**config.mk**
```make
export PLATFORM = ihp-sg13g2
export DESIGN_NAME = mem_arbiter
export DESIGN_NICKNAME = d
export VERILOG_FILES = /design/src/rtl/mem_arbiter.sv
export SDC_FILE = /design/constraint.sdc
export NUM_CORES = 1
export LEC_CHECK = 0
export ABC_AREA = 1
export BUFFER_PORTS_ARGS = -buffer_cell sg13g2_buf_4
export CORE_MARGIN = 20
export CORE_UTILIZATION = 47
export DETAILED_ROUTE_END_ITERATION = 8
export MAX_ROUTING_LAYER = Metal4
export PLACE_DENSITY_LB_ADDON = 0.2
export SETUP_SLACK_MARGIN = 0.2
export SYNTH_ARGS = -nofsm -noshare
export SYNTH_HDL_FRONTEND = slang
export SYNTH_SLANG_ARGS = --single-unit
```
**constraint.sdc**
```tcl
create_clock -name clk -period 1.81 [get_ports clk]
set_input_delay 0.4525 -clock clk [delete_from_list [all_inputs] [get_ports clk]]
set_output_delay 0.4525 -clock clk [all_outputs]
set_load 0.02 [all_outputs]
```
**src/rtl/mem_arbiter.sv**
```systemverilog
// Two-port arbiter/sequencer sharing one single-port memory between fetch (if) and load/store (ls).
// Optional anti-starvation guard for the fetch port: define MEM_ARB_STARVE_GUARD_EN.
module mem_arbiter #(
    parameter int ADDR_W       = 32,
    parameter int DATA_W       = 32,
    parameter int STARVE_LIMIT = 4
) (
    input  logic              clk,
    input  logic              rst,
    input  logic              if_req,
    input  logic [ADDR_W-1:0] if_addr,
    output logic              if_gnt,
    output logic              if_rvalid,
    output logic [DATA_W-1:0] if_rdata,
    input  logic              ls_req,
    input  logic              ls_we,
    input  logic [ADDR_W-1:0] ls_addr,
    input  logic [DATA_W-1:0] ls_wdata,
    input  logic [3:0]        ls_wstrb,
    output logic              ls_gnt,
    output logic              ls_rvalid,
    output logic [DATA_W-1:0] ls_rdata,
    output logic              mem_req,
    output logic              mem_we,
    output logic [ADDR_W-1:0] mem_addr,
    output logic [DATA_W-1:0] mem_wdata,
    output logic [3:0]        mem_wstrb,
    input  logic              mem_ready,
    input  logic              mem_rvalid,
    input  logic [DATA_W-1:0] mem_rdata,
    output logic              busy
);

    if (DATA_W != 32 || STARVE_LIMIT < 1) begin : g_bad_param
        $error("mem_arbiter: DATA_W must be 32 and STARVE_LIMIT must be >= 1");
    end

    typedef enum logic [1:0] {
        IDLE,
        REQ,
        WAIT
    } state_t;

    state_t state;
    state_t state_nxt;
    logic   owner_ls;
    logic   starve_fire;
    logic   ls_win;
    logic   if_win;

    // Fetch wins when it is alone, or when the guard forces it past a waiting ls.
    assign ls_win = ls_req && !starve_fire;
    assign if_win = if_req && !ls_win;

`ifdef MEM_ARB_STARVE_GUARD_EN
    localparam int CNT_W = $clog2(STARVE_LIMIT + 1);
    logic [CNT_W-1:0] starve_cnt;

    assign starve_fire = (starve_cnt == CNT_W'(STARVE_LIMIT)) && if_req && ls_req;

    always_ff @(posedge clk or negedge rst) begin
        if (!rst) begin
            starve_cnt <= '0;
        end else if (state == IDLE) begin
            if (if_win || !if_req) begin
                starve_cnt <= '0;
            end else if (ls_win) begin
                starve_cnt <= starve_cnt + 1'b1;
            end
        end
    end
`else
    assign starve_fire = 1'b0;
`endif

    always_ff @(posedge clk or negedge rst) begin
        if (!rst) begin
            state <= IDLE;
        end else begin
            state <= state_nxt;
        end
    end

    always_comb begin
        state_nxt = state;
        if_gnt    = 1'b0;
        ls_gnt    = 1'b0;
        case (state)
            IDLE: begin
                if_gnt = if_win;
                ls_gnt = ls_win;
                if (if_win || ls_win) begin
                    state_nxt = REQ;
                end
            end
            REQ: begin
                if (mem_ready) begin
                    state_nxt = mem_we ? IDLE : WAIT;
                end
            end
            WAIT: begin
                if (mem_rvalid) begin
                    state_nxt = IDLE;
                end
            end
            default: state_nxt = IDLE;
        endcase
    end

    assign mem_req = (state == REQ);
    assign busy    = (state != IDLE);

    // Command capture at grant, response routing back to the owner.
    always_ff @(posedge clk or negedge rst) begin
        if (!rst) begin
            owner_ls  <= 1'b0;
            mem_we    <= 1'b0;
            mem_addr  <= '0;
            mem_wdata <= '0;
            mem_wstrb <= '0;
            if_rvalid <= 1'b0;
            ls_rvalid <= 1'b0;
            if_rdata  <= '0;
            ls_rdata  <= '0;
        end else begin
            if_rvalid <= 1'b0;
            ls_rvalid <= 1'b0;
            case (state)
                IDLE: begin
                    if (ls_win || if_win) begin
                        owner_ls  <= ls_win;
                        mem_we    <= ls_win && ls_we;
                        mem_addr  <= ls_win ? ls_addr : if_addr;
                        mem_wdata <= ls_win ? ls_wdata : '0;
                        mem_wstrb <= ls_win ? ls_wstrb : 4'b0000;
                    end
                end
                REQ: begin
                    if (mem_ready && mem_we) begin
                        ls_rvalid <= 1'b1;
                        ls_rdata  <= '0;
                    end
                end
                WAIT: begin
                    if (mem_rvalid) begin
                        if (owner_ls) begin
                            ls_rvalid <= 1'b1;
                            ls_rdata  <= mem_rdata;
                        end else begin
                            if_rvalid <= 1'b1;
                            if_rdata  <= mem_rdata;
                        end
                    end
                end
                default: ;
            endcase
        end
    end

endmodule
```
==> results.txt <==
Status = finished with violations
Failing checks = max-fanout violations
Cell area after synthesis = 0.0116 sq mm
Syn Area/Cell = 17.2 sq um
RSZ-0062 raised after global routing = false
GPL Wtd Cong = 0.821
Final WS setup = 252 ps
Combinational share of power = 0.299
HP Class = input pin to register
Fin nets = 1,190
Clock latency on the worst-skew pair = 370 ps
Cell internal pwr = 0.0106 W
DP Worst Slack = 322 ps
Root buf cell = buf_8
Clk sinks = 138
CTS tree = built
Worst endpoint required time = 1360 ps
Post-placement cell area = 0.0155 sq mm
N_taps = 0
Hold_buf cts = 0
YS warnings = 1
Gate Count Post-Synth = 677
Sw frac = 0.275
Setup Total Neg Slack = 0 ps
Final Hold Fails = 0
Minimum clock period after layout = 1560 ps
DR vias/cell = 5.46
Max Cap Viol = 0
Metal4 Use GR = 0.000571
Flop-to-flop setup slack = 530 ps
VDD IR-drop max = 14.6 mV
Tot Pwr = 0.0146 W
Crit path max fanout = 6
Die area = 0.0389 sq mm
Power per standard cell area = 854 mW/mm^2
Routed WL = 30,200 um
Post-route cell area = 0.0171 sq mm
Starting Density = 0.489
Final setup skew = 6.82 ps
Die W = 197 um
Global-route wire length before repair = 45,100 um
Vias in the first global route = 6,149
Fmax achieved = 642 MHz
Metal2 Use GR = 0.256
Pleak = 580 nW
Worst Max-Slew Pin Slew = 261 ps
HPWL after DPL = 24,600 um
PortBufs = 277
Chip Height = 197 um
Largest net degree at the start of global routing = 17
Dpl cells = 1,000
N_diodes = 0
Ports = 278
Global-route usage over all layers = 0.143
Share of post-route cells with drive strength above 1 = 0.379
Routed Antenna Nets = 0
Pins over their fanout limit = 1
P_sw = 0.00402 W
Metal3 usage = 0.165
#FFs+latches synth = 138
Flop pwr share = 0.447
Critical path class = register to output port
Clock power frac = 0.254
Drt drc = 0
FP Rows = 40
Fin cells = 1,059
Core ar. = 0.0237 sq mm
Tcrit/Tclk final = 0.861
DR vias = 5,777
Max Slew Vio Count = 0
Synthesized Nets = 816
Drt wl/cell = 28.5 um
Cts bufs inserted = 49
Worst EP arrival = 1110 ps
Busiest grt layer = Metal2
Antenna violations before repair = 0
Post-synth cell types = 21
Post-synthesis sequential area ratio = 0.582
Worst slew margin = 0.896
Worst-path clk slew = 30 ps
H-tree Lvls = 5
Clock Path Buffers = 3
Pre-Repair DR Iteration Count = 4
Critical Path Source Type = register
Setup-failing EPs final = 0
GRT overflow = 0
Worst Setup End Kind = output port
DR iter-0 viols = 238
Area Overhead vs Synth = 47.3%
==> final cells by class <==
cell class	count	area [sq um]
multi-input combinational	415	3650
clock buffer	49	1500
timing repair buffer	369	4700
sequential	138	6760
fill	1056	6620
inverter	78	443
clock inverter	10	54.4
==> per-stage QoR <==
step	hold WS, ps	util
2_1_floorplan	290	-
3_3_place_gp	280	0.655
3_5_place_dp	285	0.655
4_1_cts	223	0.721
5_1_grt	222	0.721
6_report	250	0.721
==> synthesized netlist by cell type <==
cell type  count  share of area
nand2_2       59          0.055
buf_2         10         0.0078
nand3_1       36          0.028
inv_1         76          0.036
nor2_2         4         0.0037
buf_1          5         0.0031
nand2_1       78          0.049
buf_8         17          0.035
a21oi_1       29          0.023
nor2_1        66          0.041
o21ai_1      102          0.080
buf_16         1         0.0039
inv_4          1        0.00094
nor3_2         2         0.0028
nor3_1         2         0.0016
buf_4         13          0.016
dfrbpq_1     138           0.58
a21oi_2        3         0.0037
nand2b_1      33          0.026
or2_1          1        0.00078
inv_8          1         0.0016
==> cell usage in the layout (no fill, tap or decap), drive strengths merged <==
| cell | synthesis | final |
|---|---|---|
| buf | 46 | 418 |
| dfrbpq | 138 | 138 |
| nand2 | 137 | 137 |
| o21ai | 102 | 102 |
| inv | 78 | 88 |
| nor2 | 70 | 70 |
| nand3 | 36 | 36 |
| nand2b | 33 | 33 |
| a21oi | 32 | 32 |
| nor3 | 4 | 4 |
| or2 | 1 | 1 |
==> final timing paths <==
kind	startpoint	end	cells after the start
max	state[1]	if_gnt	4
min	ls_wdata[18]	mem_wdata[18]	3
max reg2reg	state[1]	mem_addr[22]	7
min reg2reg	if_rdata[3]	if_rdata[3]	2
max in group asynchronous	rst	mem_addr[4]	3
min in group asynchronous	rst	mem_wdata[9]	1
==> worst max-delay path, cell delays in order, from the launching register on <==
cell	delay (ps)
dfrbpq_1	240
nor2_2	130
inv_1	100
nor3_1	120
buf_4	140
==> timing repair <==
| action | CTS | global route |
|---|---|---|
| setup endpoints to repair | 1 | 0 |
| setup buffers | 0 | 0 |
| gates resized for setup | 1 | 0 |
==> power by group through the flow <==
| stage | clock [W] | sequential, W | combinational [W] |
|---|---|---|---|
| CTS | 0.00376 | 0.00655 | 0.00443 |
| global placement | 0 | 0.00651 | 0.00430 |
| global route | 0.00390 | 0.00664 | 0.00472 |
| finish | 0.00372 | 0.00653 | 0.00436 |
| floorplan | 0 | 0.00714 | 0.00168 |
| detailed placement | 0 | 0.00655 | 0.00440 |
==> kinds of logic (layout without fill, tap and decap cells) <==
logic type	count (synthesis)	count (layout)	share of synthesized area
buffers and inverters	124	506	0.104
AND/OR/NAND/NOR	281	281	0.208
flip-flops	138	138	0.582
AO/OA/AOI/OAI	134	134	0.106
==> registers in the layout, summed over array words and instances, names as in the netlist, 2 cells and up <==
name,flops
if_rdata,32
ls_rdata,32
mem_addr,32
mem_wdata,32
mem_wstrb,4
state,2
==> per-layer routing <==
layer	wire length, um	vias up
Metal5	0	-
Metal4	744	0
Metal3	13500	97
Metal2	16000	2673
Metal1	-	3007
(Power assumes the default switching activity.)
